This design was run with a modified .lib file in place of the original IHP SG13G2 PDK's. Gate delays, capacitances and power were changed (see the excerpt below), so these are not the results of the original IHP SG13G2. The PDK's .lef, .gds and wire RC files are unchanged.

File: config.mk
export PLATFORM = ihp-sg13g2
export DESIGN_NAME = td4_program_loader_flat
export DESIGN_NICKNAME = d
export VERILOG_FILES = /design/src/rtl/td4_program_loader_pkg.sv /design/src/rtl/td4_program_loader_if.sv /design/src/rtl/td4_program_loader_prog_mem.sv /design/src/rtl/td4_program_loader.sv /design/src/flat_wrapper.sv
export SDC_FILE = /design/constraint.sdc
export NUM_CORES = 1
export LEC_CHECK = 0
export BUFFER_PORTS_ARGS = -buffer_cell sg13g2_buf_2
export CAP_MARGIN = 20
export CORE_MARGIN = 25
export CORE_UTILIZATION = 60
export DETAILED_ROUTE_END_ITERATION = 16
export LIB_FILES = /design/modified/sg13g2_stdcell_typ_1p20V_25C.lib
export PLACE_DENSITY_LB_ADDON = 0.12
export SLEW_MARGIN = 20
export SYNTH_ARGS = -nofsm -noshare
export SYNTH_HDL_FRONTEND = slang
export SYNTH_HIERARCHICAL = 1
export SYNTH_SLANG_ARGS = --single-unit
File: constraint.sdc
create_clock -name clk -period 1.6 [get_ports clk]
set_input_delay 0.48 -clock clk [delete_from_list [all_inputs] [get_ports clk]]
set_output_delay 0.48 -clock clk [all_outputs]
set_load 0.01 [all_outputs]
File: src/rtl/td4_program_loader_pkg.sv
// Shared definitions for the TD4 program loader and the TD4 CPU core:
// FSM state encoding, opcode constants and instruction field slices.
package td4_program_loader_pkg;

    typedef enum logic [1:0] {
        ST_LOAD  = 2'd0,
        ST_READY = 2'd1,
        ST_RUN   = 2'd2,
        ST_HALT  = 2'd3
    } td4_state_e;

    localparam int INS_W      = 8;
    localparam int INS_OPC_HI = 7;
    localparam int INS_OPC_LO = 4;
    localparam int INS_IMM_HI = 3;
    localparam int INS_IMM_LO = 0;

    // TD4 opcodes; 4'h0 (ADD A,0) doubles as the no-op used to clear memory.
    localparam logic [3:0] OPC_ADD_A_IM = 4'h0;
    localparam logic [3:0] OPC_MOV_A_B  = 4'h1;
    localparam logic [3:0] OPC_IN_A     = 4'h2;
    localparam logic [3:0] OPC_MOV_A_IM = 4'h3;
    localparam logic [3:0] OPC_MOV_B_A  = 4'h4;
    localparam logic [3:0] OPC_ADD_B_IM = 4'h5;
    localparam logic [3:0] OPC_IN_B     = 4'h6;
    localparam logic [3:0] OPC_MOV_B_IM = 4'h7;
    localparam logic [3:0] OPC_OUT_B    = 4'h9;
    localparam logic [3:0] OPC_OUT_IM   = 4'hB;
    localparam logic [3:0] OPC_JNC_IM   = 4'hE;
    localparam logic [3:0] OPC_JMP_IM   = 4'hF;

    function automatic logic [3:0] ins_opc(input logic [INS_W-1:0] ins);
        return ins[INS_OPC_HI:INS_OPC_LO];
    endfunction

    function automatic logic [3:0] ins_imm(input logic [INS_W-1:0] ins);
        return ins[INS_IMM_HI:INS_IMM_LO];
    endfunction

endpackage

File: src/rtl/td4_program_loader_if.sv
// Program byte stream plus the CPU fetch bus. The master drives the byte
// stream and the CPU pc; the slave (loader) returns ready, the fetched
// instruction fields and the execute enable.
interface td4_program_loader_if #(
    parameter int ADDR_W = 4
);
    logic              prog_valid;
    logic              prog_ready;
    logic [7:0]        prog_data;
    logic              prog_last;
    logic [ADDR_W-1:0] pc;
    logic [3:0]        opcode;
    logic [3:0]        immediate;
    logic              exec_mode;

    modport master (
        output prog_valid, prog_data, prog_last, pc,
        input  prog_ready, opcode, immediate, exec_mode
    );

    modport slave (
        input  prog_valid, prog_data, prog_last, pc,
        output prog_ready, opcode, immediate, exec_mode
    );
endinterface

File: src/rtl/td4_program_loader_prog_mem.sv
// Program store: 2**ADDR_W words, one synchronous write port, one
// asynchronous read port. Reset clears every word to the no-op 8'h00.
module td4_prog_mem #(
    parameter int ADDR_W = 4,
    parameter int DATA_W = 8
) (
    input  logic              clk,
    input  logic              rst_n,
    input  logic              we,
    input  logic [ADDR_W-1:0] waddr,
    input  logic [DATA_W-1:0] wdata,
    input  logic [ADDR_W-1:0] raddr,
    output logic [DATA_W-1:0] rdata
);
    localparam int DEPTH = 1 << ADDR_W;

    logic [DATA_W-1:0] mem [DEPTH];

    // Write port with asynchronous clear of the whole array.
    always_ff @(posedge clk or negedge rst_n) begin
        if (!rst_n) begin
            for (int i = 0; i < DEPTH; i++) begin
                mem[i] <= '0;
            end
        end else if (we) begin
            mem[waddr] <= wdata;
        end
    end

    assign rdata = mem[raddr];
endmodule

File: src/rtl/td4_program_loader.sv
// TD4 program loader: accepts a program over a valid/ready byte stream,
// serves opcode/immediate for the CPU pc and paces execution via exec_mode.
// Optional feature: define TD4_STEP_EN to add a single-step input honoured
// in HALT.
module td4_program_loader
    import td4_program_loader_pkg::*;
#(
    parameter int ADDR_W   = 4,
    parameter int EXEC_DIV = 1
) (
    input  logic                 clk,
    input  logic                 rst_n,
    td4_program_loader_if.slave  bus,
    input  logic                 run_req,
    input  logic                 halt_req,
`ifdef TD4_STEP_EN
    input  logic                 step,
`endif
    output logic [1:0]           state,
    output logic [ADDR_W:0]      prog_count
);
    localparam int PTR_W = ADDR_W + 1;
    localparam int DEPTH = 1 << ADDR_W;
    localparam int CNT_W = (EXEC_DIV > 1) ? $clog2(EXEC_DIV) : 1;
    localparam logic [PTR_W-1:0] PTR_FULL = PTR_W'(DEPTH);
    localparam logic [PTR_W-1:0] PTR_LAST = PTR_W'(DEPTH - 1);
    localparam logic [CNT_W-1:0] CNT_LAST = CNT_W'(EXEC_DIV - 1);

    td4_state_e        state_q, state_d;
    logic [PTR_W-1:0]  wr_ptr_q;
    logic [CNT_W-1:0]  cnt_q;
    logic              accept;
    logic              run_fire;
    logic              step_fire;
    logic              enter_load;
    logic              enter_run;
    logic [7:0]        rd_word;

    td4_prog_mem #(
        .ADDR_W (ADDR_W),
        .DATA_W (8)
    ) u_mem (
        .clk   (clk),
        .rst_n (rst_n),
        .we    (accept),
        .waddr (wr_ptr_q[ADDR_W-1:0]),
        .wdata (bus.prog_data),
        .raddr (bus.pc),
        .rdata (rd_word)
    );

    // State register.
    always_ff @(posedge clk or negedge rst_n) begin
        if (!rst_n) begin
            state_q <= ST_LOAD;
        end else begin
            state_q <= state_d;
        end
    end

    // Next-state logic; halt_req takes priority over run_req everywhere.
    always_comb begin
        state_d = state_q;
        unique case (state_q)
            ST_LOAD: begin
                if (accept && (bus.prog_last || wr_ptr_q == PTR_LAST)) begin
                    state_d = ST_READY;
                end
            end
            ST_READY, ST_HALT: begin
                if (halt_req) begin
                    state_d = ST_LOAD;
                end else if (run_req) begin
                    state_d = ST_RUN;
                end
            end
            ST_RUN: begin
                if (halt_req) begin
                    state_d = ST_HALT;
                end
            end
            default: state_d = ST_LOAD;
        endcase
    end

    // Output logic: stream ready, execute enable and gated instruction fetch.
    always_comb begin
        bus.prog_ready = (state_q == ST_LOAD) && (wr_ptr_q < PTR_FULL);
        accept         = bus.prog_valid && bus.prog_ready;
        run_fire       = (state_q == ST_RUN) && (cnt_q == CNT_LAST);
        bus.exec_mode  = run_fire || step_fire;
        bus.opcode     = '0;
        bus.immediate  = '0;
        if (state_q != ST_LOAD) begin
            bus.opcode    = ins_opc(rd_word);
            bus.immediate = ins_imm(rd_word);
        end
    end

    assign enter_load = (state_q != ST_LOAD) && (state_d == ST_LOAD);
    assign enter_run  = (state_q != ST_RUN)  && (state_d == ST_RUN);

    // Write pointer: advances per accepted byte, rewinds when LOAD is re-entered.
    always_ff @(posedge clk or negedge rst_n) begin
        if (!rst_n) begin
            wr_ptr_q <= '0;
        end else if (enter_load) begin
            wr_ptr_q <= '0;
        end else if (accept) begin
            wr_ptr_q <= wr_ptr_q + 1'b1;
        end
    end

    // Execution divider: restarts at 0 on every RUN entry, wraps at EXEC_DIV-1.
    always_ff @(posedge clk or negedge rst_n) begin
        if (!rst_n) begin
            cnt_q <= '0;
        end else if (enter_run) begin
            cnt_q <= '0;
        end else if (state_q == ST_RUN) begin
            cnt_q <= (cnt_q == CNT_LAST) ? '0 : cnt_q + 1'b1;
        end
    end

`ifdef TD4_STEP_EN
    logic step_q;
    logic step_pend_q;

    // Step edge detector: a rising edge seen in HALT yields one pulse next cycle.
    always_ff @(posedge clk or negedge rst_n) begin
        if (!rst_n) begin
            step_q      <= 1'b0;
            step_pend_q <= 1'b0;
        end else begin
            step_q      <= step;
            step_pend_q <= (state_q == ST_HALT) && step && !step_q;
        end
    end

    assign step_fire = (state_q == ST_HALT) && step_pend_q;
`else
    assign step_fire = 1'b0;
`endif

    assign state      = state_q;
    assign prog_count = wr_ptr_q;
endmodule
File: src/flat_wrapper.sv
// flat-port wrapper written by rule: the top's interface ports become plain ports
module td4_program_loader_flat import td4_program_loader_pkg::*;
#(
    parameter int ADDR_W   = 4,
    parameter int EXEC_DIV = 1
)
  (clk, rst_n, run_req, halt_req, state, prog_count, bus_prog_valid, bus_prog_data, bus_prog_last, bus_pc, bus_prog_ready, bus_opcode, bus_immediate, bus_exec_mode);
  td4_program_loader_if #(.ADDR_W(ADDR_W)) bus_i ();
  input  logic clk;
  input  logic rst_n;
  input  logic run_req;
  input  logic halt_req;
  output logic [1:0] state;
  output logic [ADDR_W:0] prog_count;
  input wire logic [$bits(bus_i.prog_valid)-1:0] bus_prog_valid;
  input wire logic [$bits(bus_i.prog_data)-1:0] bus_prog_data;
  input wire logic [$bits(bus_i.prog_last)-1:0] bus_prog_last;
  input wire logic [$bits(bus_i.pc)-1:0] bus_pc;
  output wire logic [$bits(bus_i.prog_ready)-1:0] bus_prog_ready;
  output wire logic [$bits(bus_i.opcode)-1:0] bus_opcode;
  output wire logic [$bits(bus_i.immediate)-1:0] bus_immediate;
  output wire logic [$bits(bus_i.exec_mode)-1:0] bus_exec_mode;
  assign bus_i.prog_valid = bus_prog_valid;
  assign bus_i.prog_data = bus_prog_data;
  assign bus_i.prog_last = bus_prog_last;
  assign bus_i.pc = bus_pc;
  assign bus_prog_ready = bus_i.prog_ready;
  assign bus_opcode = bus_i.opcode;
  assign bus_immediate = bus_i.immediate;
  assign bus_exec_mode = bus_i.exec_mode;
  td4_program_loader #(.ADDR_W(ADDR_W), .EXEC_DIV(EXEC_DIV)) u_core (.clk(clk), .rst_n(rst_n), .bus(bus_i), .run_req(run_req), .halt_req(halt_req), .state(state), .prog_count(prog_count));
endmodule
File: ihp-sg13g2_excerpts/config.mk
# Excerpt of ihp-sg13g2/config.mk
# A value set with ?= is a default, which the design's own settings replace.
export DONT_USE_CELLS += \
sg13g2_lgcp_1 \
sg13g2_sighold \
sg13g2_slgcp_1 \
sg13g2_dfrbp_2
export CORE_MARGIN ?= 17.5
export PLACE_DENSITY ?= 0.65
export MIN_ROUTING_LAYER    ?= Metal2
export MAX_ROUTING_LAYER    ?= Metal5
File: ihp-sg13g2_excerpts/tech.lef
# Excerpt of ihp-sg13g2/lef/sg13g2_tech.lef
LAYER Metal2
  TYPE ROUTING ;
  DIRECTION VERTICAL ;
  PITCH 0.48 ;
  WIDTH 0.20 ;
END Metal2
LAYER Metal3
  TYPE ROUTING ;
  DIRECTION HORIZONTAL ;
  PITCH 0.42 ;
  WIDTH 0.20 ;
END Metal3
LAYER Metal4
  TYPE ROUTING ;
  DIRECTION VERTICAL ;
  PITCH 0.48 ;
  WIDTH 0.20 ;
END Metal4
LAYER Metal5
  TYPE ROUTING ;
  DIRECTION HORIZONTAL ;
  PITCH 0.42 ;
  WIDTH 0.20 ;
END Metal5
# Excerpt of ihp-sg13g2/lef/sg13g2_stdcell.lef
SITE CoreSite
  CLASS CORE ;
  SIZE 0.48 BY 3.78 ;
END CoreSite
File: ihp-sg13g2_excerpts/setRC.tcl
# Excerpt of ihp-sg13g2/setRC.tcl
# kohm/um and pF/um, for estimates until the routed wires are extracted.
set_layer_rc -layer Metal2 -resistance 2.53519E-03 -capacitance 1.69121E-04
set_layer_rc -layer Metal3 -resistance 1.54329E-03 -capacitance 1.82832E-04
set_layer_rc -layer Metal4 -resistance 6.31424E-04 -capacitance 1.66454E-04
set_layer_rc -layer Metal5 -resistance 6.84051E-04 -capacitance 8.57431E-05
set_wire_rc -signal -resistance 2.07259E-03 -capacitance 1.73072E-04
set_wire_rc -clock -resistance 2.48603E-03 -capacitance 1.44812E-04
File: ihp-sg13g2_excerpts/modified/cells.lib
/* modified .lib (not the original values) */
/* An excerpt, not the whole library; the values are the modified ones that the flow read. It holds,
   for a selection of cell families, the type with the most total area after synthesis (run 1). It
   also covers part of the worst setup path after synthesis (run 1). Some of that path's arcs have
   their delay table, with only the index points near the path's slews and loads. Where several
   tables fit an arc's edges, the slowest sets its delay; tables that set no delay on this path are
   left out. The other tables are samples, cut to their first index points. Everything else is left
   out. */
/* /design/modified/sg13g2_stdcell_typ_1p20V_25C.lib (modified) */
library (sg13g2_stdcell_typ_1p20V_25C) {
  delay_model : table_lookup;
  capacitive_load_unit (1,pf);
  leakage_power_unit : "1pW";
  time_unit : "1ns";
  voltage_unit : "1V";
  nom_voltage : 1.2;
  power_lut_template (POWER_7x7ds1) {
    variable_1 : input_transition_time;
    variable_2 : total_output_net_capacitance;
  }
  lu_table_template (TIMING_DELAY_7x7ds1) {
    variable_1 : input_net_transition;
    variable_2 : total_output_net_capacitance;
  }
  power_lut_template (passive_POWER_7x1ds1) {
    variable_1 : input_transition_time;
  }
  cell (sg13g2_a22oi_1) {
    area : 10.8486;
    cell_leakage_power : 213.852;
    pin (Y) {
      direction : "output";
      function : "!((A1*A2)+(B1*B2))";
      timing () {
        related_pin : "A2";
        timing_sense : negative_unate;
        timing_type : combinational;
        when : "(A1 * B1)";
        cell_rise (TIMING_DELAY_7x7ds1) {
          index_1 ("0.0186, 0.0966, 0.174");
          index_2 ("0.001, 0.0234");
          values ( \
            "0.0626192, 0.196013", \
            "0.0932659, 0.23047", \
            "0.112451, 0.259394" \
          );
        }
      }
    }
    pin (A1) {
      direction : "input";
      capacitance : 0.00235874;
      rise_capacitance : 0.00234123;
      fall_capacitance : 0.00237625;
    }
    pin (A2) {
      direction : "input";
      capacitance : 0.00235272;
      rise_capacitance : 0.00239177;
      fall_capacitance : 0.00231369;
    }
    pin (B1) {
      direction : "input";
      capacitance : 0.00230878;
      rise_capacitance : 0.00241304;
      fall_capacitance : 0.00220453;
    }
    pin (B2) {
      direction : "input";
      capacitance : 0.0022917;
      rise_capacitance : 0.00233988;
      fall_capacitance : 0.00224352;
    }
  }
  cell (sg13g2_and2_1) {
    area : 9.072;
    cell_leakage_power : 261.459;
    pin (X) {
      direction : "output";
      function : "(A*B)";
      timing () {
        related_pin : "A";
        timing_sense : positive_unate;
        timing_type : combinational;
        cell_rise (TIMING_DELAY_7x7ds1) {
          index_1 ("0.0186, 0.0966, 0.174");
          index_2 ("0.001, 0.0234, 0.039");
          values ( \
            "0.053038, 0.108066, 0.143028", \
            "0.0787898, 0.134596, 0.169498", \
            "0.0956888, 0.152156, 0.187238" \
          );
        }
      }
    }
    pin (A) {
      direction : "input";
      capacitance : 0.00177979;
      rise_capacitance : 0.00178106;
      fall_capacitance : 0.00177852;
    }
    pin (B) {
      direction : "input";
      capacitance : 0.00177528;
      rise_capacitance : 0.00181265;
      fall_capacitance : 0.00173792;
    }
  }
  cell (sg13g2_buf_8) {
    area : 23.5872;
    cell_leakage_power : 1059.82;
    pin (X) {
      direction : "output";
      function : "A";
      timing () {
        related_pin : "A";
        timing_sense : positive_unate;
        timing_type : combinational;
        cell_rise (TIMING_DELAY_7x7ds1) {
          index_1 ("0.0186, 0.0966, 0.174");
          index_2 ("0.001, 0.1872");
          values ( \
            "0.0441376, 0.101682", \
            "0.074006, 0.132479", \
            "0.093438, 0.153462" \
          );
        }
      }
      internal_power () {
        related_pin : "A";
        rise_power (POWER_7x7ds1) {
          index_1 ("0.0186, 0.0966");
          index_2 ("0.001, 0.1872, 0.312");
          values ( \
            "0.0295248, 0.0329015, 0.0330723", \
            "0.0289432, 0.0312798, 0.0320877" \
          );
        }
      }
    }
    pin (A) {
      direction : "input";
      capacitance : 0.00779486;
      rise_capacitance : 0.00792505;
      fall_capacitance : 0.00766468;
    }
  }
  cell (sg13g2_dfrbpq_1) {
    area : 48.9888;
    cell_leakage_power : 607.514;
    pin (Q) {
      direction : "output";
      function : "IQ";
      timing () {
        related_pin : "CLK";
        timing_sense : non_unate;
        timing_type : rising_edge;
        cell_rise (TIMING_DELAY_7x7ds1) {
          index_1 ("0.0186, 0.0966");
          index_2 ("0.001, 0.0234");
          values ( \
            "0.167254, 0.237065", \
            "0.207455, 0.277881" \
          );
        }
      }
    }
    pin (CLK) {
      direction : "input";
      capacitance : 0.00268659;
      rise_capacitance : 0.00288027;
      fall_capacitance : 0.00246063;
      internal_power () {
        rise_power (passive_POWER_7x1ds1) {
          index_1 ("0.0186, 0.0966, 0.174");
          values ( \
            "0.00662808, 0.0063963, 0.00641214" \
          );
        }
      }
    }
    pin (D) {
      direction : "input";
      capacitance : 0.00137703;
      rise_capacitance : 0.00136724;
      fall_capacitance : 0.00138683;
    }
    pin (RESET_B) {
      direction : "input";
      capacitance : 0.00493406;
      rise_capacitance : 0.00494369;
      fall_capacitance : 0.00492603;
    }
    ff (IQ,IQN) {
      clear : "RESET_B'";
      clocked_on : "CLK";
      next_state : "D";
    }
  }
  cell (sg13g2_inv_1) {
    area : 5.4432;
    cell_leakage_power : 95.7649;
    pin (Y) {
      direction : "output";
      function : "!(A)";
      timing () {
        related_pin : "A";
        timing_sense : negative_unate;
        timing_type : combinational;
        cell_rise (TIMING_DELAY_7x7ds1) {
          index_1 ("0.0186, 0.0966, 0.174");
          index_2 ("0.001, 0.0234, 0.039");
          values ( \
            "0.0160405, 0.0662196, 0.0999469", \
            "0.0310701, 0.0993556, 0.134427", \
            "0.0385783, 0.125603, 0.164765" \
          );
        }
      }
    }
    pin (A) {
      direction : "input";
      capacitance : 0.00206456;
      rise_capacitance : 0.00210182;
      fall_capacitance : 0.00202731;
    }
  }
  cell (sg13g2_mux2_1) {
    area : 18.144;
    cell_leakage_power : 268.51;
    pin (X) {
      direction : "output";
      function : "(!S*A0)+(S*A1)";
      internal_power () {
        related_pin : "S";
        rise_power (POWER_7x7ds1) {
          index_1 ("0.0186, 0.0966");
          index_2 ("0.001, 0.0234, 0.039");
          values ( \
            "0.00780602, 0.00813334, 0.00815699", \
            "0.00772747, 0.00803819, 0.00808841" \
          );
        }
      }
    }
    pin (A0) {
      direction : "input";
      capacitance : 0.00258591;
      rise_capacitance : 0.0026254;
      fall_capacitance : 0.00254641;
    }
    pin (A1) {
      direction : "input";
      capacitance : 0.00268269;
      rise_capacitance : 0.00272202;
      fall_capacitance : 0.00264336;
    }
    pin (S) {
      direction : "input";
      capacitance : 0.00469679;
      rise_capacitance : 0.00473983;
      fall_capacitance : 0.00465375;
    }
  }
  cell (sg13g2_mux4_1) {
    area : 38.1024;
    pin (X) {
      direction : "output";
      function : "(A0*(!S0*!S1))+(A1*(S0*!S1))+(A2*(!S0*S1))+(A3*(S0*S1))";
      timing () {
        related_pin : "S0";
        timing_sense : negative_unate;
        timing_type : combinational;
        when : "(A2 * !A3 * S1)";
        cell_fall (TIMING_DELAY_7x7ds1) {
          index_1 ("0.0186, 0.0966, 0.174");
          index_2 ("0.001, 0.0234, 0.039");
          values ( \
            "0.183145, 0.259232, 0.297045", \
            "0.220362, 0.296317, 0.334231", \
            "0.244104, 0.319976, 0.357478" \
          );
        }
      }
    }
    pin (A0) {
      direction : "input";
      capacitance : 0.00258763;
      rise_capacitance : 0.00262807;
      fall_capacitance : 0.0025472;
    }
    pin (A1) {
      direction : "input";
      capacitance : 0.00256656;
      rise_capacitance : 0.00260451;
      fall_capacitance : 0.00252861;
    }
    pin (A2) {
      direction : "input";
      capacitance : 0.00258638;
      rise_capacitance : 0.0026252;
      fall_capacitance : 0.00254755;
    }
    pin (A3) {
      direction : "input";
      capacitance : 0.00264381;
      rise_capacitance : 0.00268155;
      fall_capacitance : 0.00260606;
    }
    pin (S0) {
      direction : "input";
      capacitance : 0.00767137;
      rise_capacitance : 0.00914251;
      fall_capacitance : 0.00620022;
    }
    pin (S1) {
      direction : "input";
      capacitance : 0.00466679;
      rise_capacitance : 0.00471817;
      fall_capacitance : 0.0046154;
    }
  }
  cell (sg13g2_nand2_1) {
    area : 7.2576;
    cell_leakage_power : 155.992;
    pin (Y) {
      direction : "output";
      function : "!(A*B)";
      timing () {
        related_pin : "B";
        timing_sense : negative_unate;
        timing_type : combinational;
        cell_fall (TIMING_DELAY_7x7ds1) {
          index_1 ("0.0186, 0.0966");
          index_2 ("0.001, 0.0234, 0.039");
          values ( \
            "0.0259451, 0.0948495, 0.141976", \
            "0.0441739, 0.122144, 0.169851" \
          );
        }
      }
    }
    pin (A) {
      direction : "input";
      capacitance : 0.0031168;
      rise_capacitance : 0.00316185;
      fall_capacitance : 0.00307176;
    }
    pin (B) {
      direction : "input";
      capacitance : 0.00321637;
      rise_capacitance : 0.00334371;
      fall_capacitance : 0.00308902;
    }
  }
  cell (sg13g2_nor2b_1) {
    area : 9.072;
    cell_leakage_power : 214.926;
    pin (Y) {
      direction : "output";
      function : "!(A+!B_N)";
      timing () {
        related_pin : "B_N";
        timing_sense : positive_unate;
        timing_type : combinational;
        cell_fall (TIMING_DELAY_7x7ds1) {
          index_1 ("0.0186, 0.0966, 0.174");
          index_2 ("0.001, 0.0234");
          values ( \
            "0.0612858, 0.117436", \
            "0.0960168, 0.153395", \
            "0.117576, 0.175974" \
          );
        }
      }
    }
    pin (A) {
      direction : "input";
      capacitance : 0.00257266;
      rise_capacitance : 0.00263769;
      fall_capacitance : 0.00250763;
    }
    pin (B_N) {
      direction : "input";
      capacitance : 0.00199402;
      rise_capacitance : 0.00202059;
      fall_capacitance : 0.00196745;
    }
  }
  cell (sg13g2_o21ai_1) {
    area : 9.072;
    cell_leakage_power : 254.546;
    pin (Y) {
      direction : "output";
      function : "!((A1+A2)*B1)";
      timing () {
        related_pin : "A1";
        timing_sense : negative_unate;
        timing_type : combinational;
        cell_rise (TIMING_DELAY_7x7ds1) {
          index_1 ("0.0186, 0.0966, 0.174");
          index_2 ("0.001, 0.0234, 0.039");
          values ( \
            "0.0688467, 0.230336, 0.340914", \
            "0.0982087, 0.263713, 0.374582", \
            "0.117301, 0.292278, 0.403553" \
          );
        }
      }
    }
    pin (A1) {
      direction : "input";
      capacitance : 0.00316926;
      rise_capacitance : 0.00325633;
      fall_capacitance : 0.00308218;
    }
    pin (A2) {
      direction : "input";
      capacitance : 0.00314016;
      rise_capacitance : 0.00331589;
      fall_capacitance : 0.00296444;
    }
    pin (B1) {
      direction : "input";
      capacitance : 0.00301705;
      rise_capacitance : 0.00310164;
      fall_capacitance : 0.00293246;
    }
  }
}
(results with the modified .lib)
Word-level counts from Yosys, hierarchy flattened:

Index checks and enable logic that the tools add are counted.

* $add $sub $neg: 2
* order comparisons: 4
* equality and inequality tests: 6
* multiplexer cells: 18
* bitwise operators: 3
* reductions and logical operators: 14

Operators with widths (count)
* bitwise mux 128 bit: 1
* binary-select mux 8 bit (select 4 bit): 1
* demux 8 bit (select 4 bit): 1
* two-way mux 8 bit: 3
* >= comparator 5 bit (second input constant): 2
* two-way mux 5 bit: 2
* inverter 4 -> 5 bit: 2
* two-way mux 2 bit: 4
* two-way mux 4 bit: 2
* logical AND 1 bit: 7
* == test 2 bit (second input constant): 3
* one-hot mux 2 bit (3 select lines): 1
* nonzero test 2 bit: 3
* adder 5 x 1 -> 5 bit (second input constant): 1
* == test 5 x 4 -> 1 bit (second input constant): 1
* < comparator 5 x 1 -> 1 bit (second input constant): 1
* < comparator 5 bit (second input constant): 1
* zero test 2 bit: 2
* two-way mux 1 bit: 3
* == test 2 x 1 -> 1 bit (second input constant): 1
* != test 2 bit (second input constant): 1
* OR reduction 2 bit: 1
* adder 1 bit (second input constant): 1
* logical OR 1 bit: 1
* inverter 1 bit: 1

* register bits: 136
* input port bits: 18
* output and inout bits: 17
* word-level logic and storage cells: 66

Longest topological paths before layout:

Gate-level depths: netlist (run 1).

* depth after elaboration: 9
* depth in mapped cells: 8
* gate-level depth less buffers: 6

Hierarchy:

The synthesis (run 1) kept the hierarchy.

By module, submodules not included
* td4_prog_mem: times used 1, cells an instance 385, area an instance 10923.9 µm², sequential area each 6270.6 µm²
* td4_program_loader: times used 1, cells an instance 48, area an instance 747.5 µm², sequential area each 342.9 µm²

Worst setup path before layout (run 1):

OpenSTA, ideal clock, no wires.

* path kind: input -> output
* start: input port bus_pc[2]
* end: output port bus_immediate[0]
* arrival time: 1.073 ns
* data required time: 1.120 ns
* setup slack: 0.047 ns
* stages: 6
* path buffers: 2
* path through: buf_2 -> buf_8 -> mux4_1 -> a22oi_1 -> nand2_1 -> nor2b_1

* word-level cells in the longest chain between the ends: 5

RTL lines
* from (decl): line flat_wrapper.sv:18 `input wire logic [$bits(bus_i.pc)-1:0] bus_pc;`
* inverter 4 -> 5 bit (implied by the code): line td4_program_loader_prog_mem.sv:30 `assign rdata = mem[raddr];`
* binary-select mux 8 bit (select 4 bit): line td4_program_loader_prog_mem.sv:30
* two-way mux 8 bit (implied by the code) (2 in a row): line td4_program_loader_prog_mem.sv:30
* named net u_core.rd_word[0]: line td4_program_loader.sv:37 `logic [7:0] rd_word;`
* two-way mux 4 bit: line td4_program_loader.sv:94 `if (state_q != ST_LOAD) begin`
* to (decl): line flat_wrapper.sv:21 `output wire logic [$bits(bus_i.immediate)-1:0] bus_immediate;`

The timed path passes the listed nets, and every way through them passes these cells. The select of a mux whose other input is x is not followed.

Worst setup path in the final report (run 1):

* start: input port bus_pc[2]
* end: output port bus_immediate[1]

The elaborated chain is that of the path after synthesis.

The excerpt's cells in the synthesized netlist (run 1):

Cells by type
* dfrbpq_1: count 135, total area 6613.5 µm²
* mux2_1: count 107, total area 1941.4 µm²
* mux4_1: count 32, total area 1219.3 µm²
* buf_8: count 11, total area 259.5 µm²
* a22oi_1: count 18, total area 195.3 µm²
* nor2b_1: count 12, total area 108.9 µm²
* nand2_1: count 12, total area 87.1 µm²
* and2_1: count 5, total area 45.4 µm²
* inv_1: count 5, total area 27.2 µm²
* o21ai_1: count 2, total area 18.1 µm²
* other types (14): count 94, total area 1155.8 µm²
* all cells: count 433, total area 11671.4 µm²

Worst setup path after synthesis (run 1), arc by arc:

OpenSTA, ideal clock, no wires.

* path kind: input -> output
* arrival at the input port: 0.4800 ns

Arcs
* buf_2: arc A->X, edges rise->rise, input slew 0.0000 ns, output load 0.0421 pF, cell delay 0.0867 ns, output arrival 0.5667 ns
* buf_8: arc A->X, edges rise->rise, input slew 0.0748 ns, output load 0.0914 pF, cell delay 0.0939 ns, output arrival 0.6607 ns
* mux4_1: arc S0->X, edges rise->fall, input slew 0.0472 ns, output load 0.0023 pF, cell delay 0.2013 ns, output arrival 0.8619 ns
* a22oi_1: arc A2->Y, edges fall->rise, input slew 0.0342 ns, output load 0.0033 pF, cell delay 0.0828 ns, output arrival 0.9447 ns
* nand2_1: arc B->Y, edges rise->fall, input slew 0.0718 ns, output load 0.0020 pF, cell delay 0.0416 ns, output arrival 0.9864 ns
* nor2b_1: arc B_N->Y, edges fall->fall, input slew 0.0253 ns, output load 0.0100 pF, cell delay 0.0869 ns, output arrival 1.0732 ns

* arrival time: 1.0732 ns
* data required time: 1.1200 ns
* setup slack: 0.0468 ns

(results with the modified .lib)
==> results of run 1 <==
## synth_stat cells
master	n	area [um^2]
a21o_1	1	12.7
a21oi_1	2	18.1
a22oi_1	18	195
and2_1	5	45.4
buf_1	20	145
buf_2	6	54.4
buf_4	10	145
buf_8	11	259
dfrbpq_1	135	6610
inv_1	5	27.2
mux2_1	107	1940
mux2_2	24	479
mux4_1	32	1220
nand2_1	12	87.1
nand2b_1	3	27.2
nand3_1	4	36.3
nand3b_1	2	25.4
nand4_1	2	21.8
nor2_1	12	87.1
nor2b_1	12	109
nor3_1	3	27.2
nor3_2	4	65.3
nor4_1	1	10.9
o21ai_1	2	18.1
## final timing paths
check	start	slack (ns)	depth (start not counted)	end
max reg2reg	u_core/state[1]	0.22	7	u_core/u_mem/mem[32]
min reg2reg	u_core/prog_count[4]	0.32	2	u_core/prog_count[4]
min in group asynchronous	rst_n	0.57	2	u_core/u_mem/mem[8]
max	bus_pc[2]	-0.07	8	bus_immediate[1]
min	u_core/prog_count[4]	0.32	2	u_core/prog_count[4]
max in group asynchronous	rst_n	0.75	3	u_core/u_mem/mem[25]
## critical path, stage by stage
cell	delay (ns)
buf_16	0.05
buf_16	0.06
buf_2	0.06
mux4_1	0.22
a22oi_1	0.12
nand2_1	0.05
nor2b_1	0.08
buf_2	0.08
## power breakdown
group / internal [mW] / switching, mW
registers: 3.39 / 0.281
logic: 0.749 / 0.563
clock network: 2.43 / 1.16
total: 6.56 / 2.01
## cells by family (layout without fill, tap and decap cells)
| kind of cell | count (synthesis) | count (layout) | synth area share, % |
|---|---|---|---|
| mux | 163 | 163 | 31.2 |
| flops | 135 | 135 | 56.7 |
| simple gates | 60 | 60 | 4.65 |
| buf+inv | 52 | 178 | 5.41 |
| compound gates | 23 | 23 | 2.09 |
## layout make-up
class	count	share of cell area, %
Multi-Input combinational cell	246	31.7
Clock buffer	56	11.2
Sequential cell	135	47.2
Inverter	5	0.194
Timing Repair Buffer	117	9.67
## through the flow
step / util [%] / TNS (ns) / instance area (um^2)
after global placement: 64.6 / -1.02 / 12200
after global routing: 74.2 / -0.609 / 14000
after CTS: 73.7 / -0.281 / 13900
final: 74.2 / -0.262 / 14000
after detailed placement: 64.6 / -1.11 / 12200
after floorplan: - / 0 / 11700
## timing repair
action                     4_1_cts  5_1_grt
pin swaps                       14       13
resized for setup               12        8
setup buffers                    2        2
gates cloned                     0        0
setup endpoints to repair        8        8
## state kept, by name (all words and copies together), names as in the netlist
name / cells
u_core/u_mem/mem: 128
u_core/state: 2
u_core/prog_count: 5
## metal layers
layer   GRT usage, %  up-vias
Metal3          12.9       43
Metal5             0        -
Metal1             -     1965
Metal2          19.8     1848
Metal4             0        0
==> metrics.md, run 1 <==
| Metric | Value |
|---|---|
| Critical path required time | `1.12 ns` |
| Initial Utilization | `61.8%` |
| Min Tclk post-route | `1.67 ns` |
| Site Rows | `36` |
| Metal3 wire length | `9.54 mm` |
| Num Clock Sinks | `135` |
| Worst-path clk slew | `0.02 ns` |
| Clock Skews | `0.00358 ns` |
| CP max FO | `7` |
| Yosys warns | `5` |
| Post-Syn Instances | `433` |
| DR vias | `3856` |
| H-Tree Depth | `5` |
| Synthesized area per cell | `27.0 um^2` |
| CTS tree | `built` |
| Number of global-route vias before repair | `4379` |
| Top-level I/O count | `35` |
| Core Box Area | `18900 um^2` |
| Die ar. | `35900 um^2` |
| Fmax | `600 MHz` |
| Most common cell after layout, fill and taps aside | `dfrbpq_1` |
| First-pass GRT wire length | `32.1 mm` |
| Initial antenna violation count | `0` |
| Slew @ Worst Pin | `0.231 ns` |
| CP Class | `in -> out` |
| Period utilization | `104%` |
| Slew HR | `90.8%` |
| Wire length on Metal2 | `11.1 mm` |
| Net Count, Synth | `451` |
| Metal4 wire length | `320 um` |
| Pins over their slew limit | `0` |
| Critical path arrival | `1.19 ns` |
| Layout filler cell count | `677` |
| Count of cell types in the netlist | `24` |
| MaxCap Viol Count | `0` |
| Placed instance count | `499` |
| Final Hold Slack | `0.318 ns` |
| Number of diodes | `0` |
| Width of the chip | `189 um` |
| Total CTS buffers | `49` |
| Routed wire length | `20.9 mm` |
| Pins over their fanout limit | `1` |
| Tot GR Track Use | `7.98%` |
| Setup crit start kind | `primary input` |
| Worst setup EP type | `output port` |
| Status | `finished, violations left` |
| Clock Root Buffer | `buf_8` |
| Overall Power | `8.57 mW` |
| # Taps | `0` |
| Final ANT Viol Nets | `0` |
| Layout cell share with drive strength beyond 1 | `28.1%` |
| Register bit total from synthesis | `135` |
| Worst setup margin | `-0.0668 ns` |
| Worst min path class | `reg -> reg` |
| DR WL/cell | `37.5 um` |
| PortBufs | `34` |
| Unrepaired setup endpoints after global routing | `true` |
| Final setup vio count | `8` |
| Final Hold Viols | `0` |
| Most frequent cells in the layout | `dfrbpq_1, mux2_1, buf_2` |
| Register Area | `6610 um^2` |
| Post-Syn Area | `11700 um^2` |
| Remaining DRCs | `0` |
| Grt ovf | `0` |
| Post-synthesis sequential area ratio | `56.7%` |
| Area of the multi-input gates | `4440 um^2` |
| Final Wtd Congestion | `0.508` |
| Skew-Pair Late Insertion Delay | `0.27 ns` |
| Largest net degree at the start of global routing | `17` |
| DR top layer | `Metal4` |
| Final Instance Count excl. Fillers | `559` |
| Pwr Density | `612 nW/um^2` |
| Nets | `572` |
| CTS Hold Bufs | `0` |
| Router iterations before antenna repair | `4` |
| Leak pwr | `610 nW` |
| Failing checks | `fanout limit, setup timing` |
| Chip height | `189 um` |
| Place WS | `-0.161 ns` |
| Area grow syn2layout | `19.9%` |
| DRT iter0 DRCs | `183` |
| Worst IR Drop VDD | `9640 uV` |
| Vias/cell | `6.90` |
| Clk buf depth | `3` |
| Detailed-placement wirelength estimate | `14.0 mm` |
(Power assumes the default switching activity.)
==> run 2, diff against run 1 <==
--- a/config.mk
+++ b/config.mk
@@ -5,9 +5,9 @@
 export SDC_FILE = /design/constraint.sdc
 export NUM_CORES = 1
 export LEC_CHECK = 0
+export ABC_AREA = 1
 export BUFFER_PORTS_ARGS = -buffer_cell sg13g2_buf_2
 export CAP_MARGIN = 20
-export CORE_MARGIN = 25
 export CORE_UTILIZATION = 60
 export DETAILED_ROUTE_END_ITERATION = 16
 export LIB_FILES = /design/modified/sg13g2_stdcell_typ_1p20V_25C.lib
==> constraint.sdc (replaced) <==
create_clock -name clk -period 1.8 [get_ports clk]
set_input_delay 0.54 -clock clk [delete_from_list [all_inputs] [get_ports clk]]
set_output_delay 0.54 -clock clk [all_outputs]
set_load 0.01 [all_outputs]
(results with the modified .lib)
==> run 2 against run 1 <==
  * Utilization is 0.93 points lower
  * The flow finishes with violations (fanout limit)
  * Register-to-register slack better by 0.36 ns
  * Largest power group unchanged
  * Synthesized cell count is 91% higher
  * Global-route usage is 2.9 points higher
  * Via count is 59% higher
  * Setup slack better by 0.14 ns
==> metrics.md, run 2 <==
| Metric | Value |
|---|---|
| Initial antenna violation count | `0` |
| Detailed-placement wirelength estimate | `18.6 mm` |
| Yosys top cell by area | `dfrbpq_1` |
| Clock Root Buffer | `buf_8` |
| Worst setup margin | `0.0706 ns` |
| Register Area | `6610 um^2` |
| Num Clock Sinks | `135` |
| Critical path required time | `1.26 ns` |
| H-Tree Depth | `5` |
| Period utilization | `96.1%` |
| Slew @ Worst Pin | `0.199 ns` |
| PortBufs | `34` |
| Status | `finished, violations left` |
| Layout filler cell count | `888` |
| Pwr Density | `559 nW/um^2` |
| Width of the chip | `179 um` |
| Final Wtd Congestion | `0.529` |
| MaxCap Viol Count | `0` |
| Remaining DRCs | `0` |
| Clock share of power | `38.9%` |
| Worst setup EP type | `output port` |
| Critical path arrival | `1.19 ns` |
| Routed wire length | `25.0 mm` |
| Net Count, Synth | `845` |
| Most common cell after layout, fill and taps aside | `nand2_1` |
| # Taps | `0` |
| GRT busiest layer | `Metal2` |
| Area of the multi-input gates | `4860 um^2` |
| Router iterations before antenna repair | `5` |
| Count of cell types in the netlist | `19` |
| Nets | `993` |
| DR vias | `6143` |
| Die ar. | `32100 um^2` |
| Clk buf depth | `3` |
| CP Class | `in -> out` |
| Post-Syn Instances | `827` |
| Psw | `2.29 mW` |
| First-pass GRT wire length | `40.2 mm` |
| Area contributors post-synth | `dfrbpq_1, nand2_1, o21ai_1` |
| Post-CTS setup buffers | `0` |
| Final setup vio count | `0` |
| Metal3 Usage GRT | `17.3%` |
| Comb power frac | `17.9%` |
| CTS tree | `built` |
| Most frequent cells in the layout | `nand2_1, dfrbpq_1, o21ai_1` |
| Sw Share | `27.9%` |
| Core Box Area | `20100 um^2` |
| Metal4 GRT Util | `0%` |
| Max reg flops | `128` |
| Chip height | `179 um` |
| Final ANT Viol Nets | `0` |
| Post-synthesis sequential area ratio | `53.1%` |
| Clock Skews | `0.00685 ns` |
| DRT iter0 DRCs | `358` |
| Top cell type's share of synthesized area | `53.1%` |
| Largest net degree at the start of global routing | `17` |
| Tot GR Track Use | `10.9%` |
| Final Cell Area | `14700 um^2` |
| Worst min path class | `reg -> reg` |
| Number of diodes | `0` |
| Unrepaired setup endpoints after global routing | `true` |
| Skew-Pair Late Insertion Delay | `0.27 ns` |
| DR WL/cell | `25.5 um` |
| Min Tclk post-route | `1.73 ns` |
| Grt ovf | `0` |
| CP max FO | `7` |
| Slew HR | `92.1%` |
| Synthesized area per cell | `15.1 um^2` |
| Leak pwr | `650 nW` |
| Commonest cells post-synth | `nand2_1, dfrbpq_1, o21ai_1, nand3_1, nand2b_1` |
| Most common cell in the netlist | `nand2_1` |
| Total CTS buffers | `49` |
| Number of global-route vias before repair | `6125` |
| Pins over their slew limit | `0` |
| GR Util Metal2 | `27.2%` |
| Initial Utilization | `62.0%` |
| Post-Syn Area | `12500 um^2` |
| Layout cell share with drive strength beyond 1 | `15.1%` |
| Worst IR Drop VDD | `13200 uV` |
| Final Hold Viols | `0` |
| Biggest register | `u_core/u_mem/mem` |
| Area grow syn2layout | `18.1%` |
| Place WS | `0.0196 ns` |
| Vias/cell | `6.27` |
| Register bit total from synthesis | `135` |
| Failing checks | `fanout limit` |
| Top-level I/O count | `35` |
| Pins over their fanout limit | `1` |
| Internal power | `5.92 mW` |
| Fmax | `578 MHz` |
| Yosys warns | `5` |
| Share of total power in sequential cells | `43.2%` |
| Worst-path clk slew | `0.02 ns` |
| Placed inst area | `13100 um^2` |
| Main synth FF type | `dfrbpq_1` |
| Setup crit start kind | `primary input` |
| Site Rows | `37` |
-- run 2: cell types whose count changed in the layout (fill, tap and decap cells not counted), moves of 17 or more --
cell,change
nand2_2,+17
mux2_2,-24
buf_1,+39
a22oi_1,-18
o21ai_1,+127
inv_1,+46
nand3_1,+104
mux2_1,-107
nand2_1,+245
mux4_1,-32
nand2b_1,+56
-- run 2: what timing repair did --
item                       in CTS  in global routing
resized for setup               0                 17
hold buffers                    0                  0
setup endpoints to repair       0                  8
-- run 2: cell families after synthesis --
group / Yosys count / synth area share, %
XOR/XNOR: 3 / 0.350
AO/OA/AOI/OAI: 131 / 9.57
buffers and inverters: 112 / 7.85
AND/OR/NAND/NOR: 446 / 29.1
flip-flops: 135 / 53.1
-- run 2: final timing paths --
| kind | startpoint | end | slack [ns] | cells past startpoint |
|---|---|---|---|---|
| hold / removal | u_core/u_mem/mem[116] | u_core/u_mem/mem[116] | 0.29 | 2 |
| min in group asynchronous | rst_n | u_core/u_mem/mem[103] | 0.61 | 2 |
| setup reg to reg | u_core/state[1] | u_core/u_mem/mem[40] | 0.58 | 7 |
| max in group asynchronous | rst_n | u_core/u_mem/mem[120] | 0.86 | 4 |
| setup / recovery | bus_pc[2] | bus_opcode[3] | 0.07 | 12 |
| hold reg to reg | u_core/u_mem/mem[116] | u_core/u_mem/mem[116] | 0.29 | 2 |
-- run 2: final cells by class --
class                      instances  share of cell area (%)
sequential                       135                    45.0
multi-input combinational        580                    33.1
clock buffer                      56                    10.7
timing repair buffer             147                    8.82
inverter                          62                    2.46
-- run 2: metrics by stage --
stage | power (mW) | instances | hold slack [ns] | setup TNS, ns | util (%)
floorplan | 4.47 | 827 | 0.267 | 0 | -
detailed placement | 4.99 | 924 | 0.281 | 0 | 65.1
finish | 8.21 | 980 | 0.288 | 0 | 73.2
global route | 8.63 | 980 | 0.297 | -0.00395 | 73.2
CTS | 8.21 | 980 | 0.288 | 0 | 72.9
global placement | 4.90 | 924 | 0.278 | 0 | 65.1
-- run 2: critical path, cell delays in order --
cell	delay, ns
buf_2	0.06
buf_2	0.09
buf_2	0.09
nand2_1	0.05
nand2_1	0.03
nand2_1	0.04
nand3_1	0.04
nand3_1	0.07
nand2_1	0.04
nand2_1	0.04
inv_1	0.03
buf_2	0.06
-- run 2: power by group through the flow --
| stage | registers (mW) | logic, mW | clock network [mW] |
|---|---|---|---|
| finish | 3.54 | 1.47 | 3.20 |
| global placement | 3.53 | 1.37 | 0 |
| detailed placement | 3.55 | 1.43 | 0 |
| CTS | 3.54 | 1.45 | 3.21 |
| global route | 3.61 | 1.66 | 3.36 |
| floorplan | 3.43 | 1.03 | 0 |
-- run 2: metal layers --
metal	vias up	wire length [um]
Metal4	0	1060
Metal5	-	0
Metal2	2862	12700
Metal3	212	11200
Metal1	3069	-
==> run 3, diff against run 2 <==
--- a/config.mk
+++ b/config.mk
@@ -11,7 +11,7 @@
 export CORE_UTILIZATION = 60
 export DETAILED_ROUTE_END_ITERATION = 16
 export LIB_FILES = /design/modified/sg13g2_stdcell_typ_1p20V_25C.lib
-export PLACE_DENSITY_LB_ADDON = 0.12
+export PLACE_DENSITY = 0.77
 export SLEW_MARGIN = 20
 export SYNTH_ARGS = -nofsm -noshare
 export SYNTH_HDL_FRONTEND = slang
(results with the modified .lib)
==> run 3 against run 2 <==
  * The run still ends with fanout limit unresolved
  * Count of clock-buffer cells in the layout is the same
  * Largest cell class unchanged
  * Fmax fell by 1.4%
  * Critical endpoint unchanged
  * Via count rose by 3.0%
  * Sequential power is essentially flat
  * Utilization increased by 0.29 points
  * Worst hold slack worse by 0.00078 ns
==> metrics.md, run 3 (same netlist as run 2, synthesis figures left out) <==
| Metric | Value |
|---|---|
| Clock Skews | `0.00443 ns` |
| Largest net degree at the start of global routing | `17` |
| Top-level I/O count | `35` |
| Final Instance Count excl. Fillers | `983` |
| Share of total power in sequential cells | `43.0%` |
| Failing checks | `fanout limit` |
| Number of diodes | `0` |
| Skew-Pair Late Insertion Delay | `0.27 ns` |
| Slowest CP cell | `buf_2` |
| Placed inst area | `13100 um^2` |
| DRT iter0 DRCs | `383` |
| Register Area | `6610 um^2` |
| Final Hold Viols | `0` |
| CTS Hold Bufs | `0` |
| Pwr Density | `558 nW/um^2` |
| Grt ovf | `0` |
| Biggest register | `u_core/u_mem/mem` |
| Wire length on Metal2 | `12.5 mm` |
| Critical path required time | `1.26 ns` |
| PortBufs | `34` |
| DR top layer | `Metal5` |
| Setup crit start kind | `primary input` |
| Min Tclk post-route | `1.75 ns` |
| Number of global-route vias before repair | `6221` |
| MaxCap Viol Count | `0` |
| First-pass GRT wire length | `40.6 mm` |
| Area grow syn2layout | `18.5%` |
| Worst path most repeated cell | `nand2_1` |
| # Taps | `0` |
| Die ar. | `32100 um^2` |
| Total CTS buffers | `49` |
| Max reg flops | `128` |
| Psw | `2.31 mW` |
| Most common cell after layout, fill and taps aside | `nand2_1` |
| CP max FO | `8` |
| Most frequent cells in the layout | `nand2_1, dfrbpq_1, o21ai_1` |
| Layout filler cell count | `903` |
| Worst setup EP type | `output port` |
| Detailed-placement wirelength estimate | `18.4 mm` |
| DR vias | `6330` |
| Pins over their fanout limit | `1` |
| CP cell instances | `buf_2 > buf_8 > buf_8 > buf_8 > nand2_1 > nand2_1 > nand2_1 > nand3_1 > nand3_1 > nand2_1 > nand2_1 > inv_1 > buf_2` |
| Routed wire length | `25.3 mm` |
| Area of the multi-input gates | `4880 um^2` |
| CP Class | `in -> out` |
| Final setup vio count | `0` |
| Core Box Area | `20100 um^2` |
| CTS tree | `built` |
| Final Wtd Congestion | `0.497` |
| Worst-path clk slew | `0.02 ns` |
| Worst IR Drop VDD | `8880 uV` |
| Worst min path class | `reg -> reg` |
| Metal3 wire length | `11.1 mm` |
| Internal power | `5.93 mW` |
| Initial Utilization | `62.0%` |
| Metal4 wire length | `1.60 mm` |
| Num Clock Sinks | `135` |
| Leak pwr | `643 nW` |
| Slew HR | `91.5%` |
| Width of the chip | `179 um` |
| Clk buf depth | `3` |
| Placed instance count | `925` |
| Layout cell share with drive strength beyond 1 | `15.2%` |
| Comb power frac | `18.1%` |
| Sw Share | `28.0%` |
| H-Tree Depth | `5` |
| DR WL/cell | `25.7 um` |
| Slew @ Worst Pin | `0.214 ns` |
| Max incr delay on CP | `0.07 ns` |
| Vias/cell | `6.44` |
| Initial antenna violation count | `0` |
| Clock share of power | `38.9%` |
| Pins over their slew limit | `0` |
| Clock Root Buffer | `buf_8` |
| Tot GR Track Use | `11.0%` |
| Status | `finished, violations left` |
| Site Rows | `37` |
| Chip height | `179 um` |
| Remaining DRCs | `0` |
| Critical path arrival | `1.21 ns` |
| Period utilization | `97.5%` |
| Router iterations before antenna repair | `5` |
| Nets | `996` |
| Fmax | `570 MHz` |
| Final Cell Area | `14800 um^2` |
| Final ANT Viol Nets | `0` |
[run 3: path summary, 6_finish.rpt]
| path | start | end | slack, ns | depth (start not counted) |
|---|---|---|---|---|
| worst max-delay path | bus_pc[2] | bus_opcode[3] | 0.05 | 13 |
| worst min-delay path | u_core/u_mem/mem[95] | u_core/u_mem/mem[95] | 0.29 | 2 |
| worst max register to register | u_core/state[1] | u_core/u_mem/mem[79] | 0.61 | 7 |
| worst min register to register | u_core/u_mem/mem[95] | u_core/u_mem/mem[95] | 0.29 | 2 |
| max in group asynchronous | rst_n | u_core/u_mem/mem[83] | 0.81 | 4 |
| min in group asynchronous | rst_n | u_core/u_mem/mem[77] | 0.50 | 1 |
[run 3: final cells by class]
cell class	instances	share of cell area, %
clock buffers	56	10.6
inverters	62	2.45
multi-input cells	580	33.0
flip-flops and latches	135	44.8
repair buffers	150	9.09
[run 3: critical path: cells and delay by family]
kind,cells,cell delay (ns)
AND/OR/NAND/NOR,7,0.31
buffers and inverters,6,0.35
[run 3: routing by layer]
metal / GRT usage (%) / vias up
Metal5: 0 / -
Metal4: 0.225 / 5
Metal3: 17.3 / 282
Metal1: - / 3087
Metal2: 27.4 / 2956
[run 3: power by group through the flow]
stage	Sequential, mW	Combinational [mW]	Clock (mW)
after CTS	3.53	1.47	3.21
after floorplan	3.43	1.03	0
after detailed placement	3.54	1.44	0
after global placement	3.52	1.37	0
final	3.54	1.49	3.21
after global routing	3.59	1.68	3.38
[run 3: what timing repair did]
| action | CTS | global route |
|---|---|---|
| setup buffers | 0 | 2 |
| gates resized for setup | 2 | 9 |
| pin swaps | 0 | 5 |
| endpoints found under the setup margin | 5 | 6 |
| gates cloned | 0 | 0 |
[run 3: through the flow]
| stage | util (%) | setup slack (ns) | total power [mW] | setup TNS, ns | hold WS, ns |
|---|---|---|---|---|---|
| 6_report | 73.5 | 0.0454 | 8.24 | 0 | 0.287 |
| 5_1_grt | 73.5 | -0.00173 | 8.65 | -0.00310 | 0.305 |
| 4_1_cts | 73.3 | 0.0166 | 8.22 | 0 | 0.288 |
| 3_5_place_dp | 65.4 | -0.00975 | 4.98 | -0.0175 | 0.282 |
| 3_3_place_gp | 65.4 | 0.00795 | 4.89 | 0 | 0.277 |
| 2_1_floorplan | - | 0.291 | 4.47 | 0 | 0.267 |
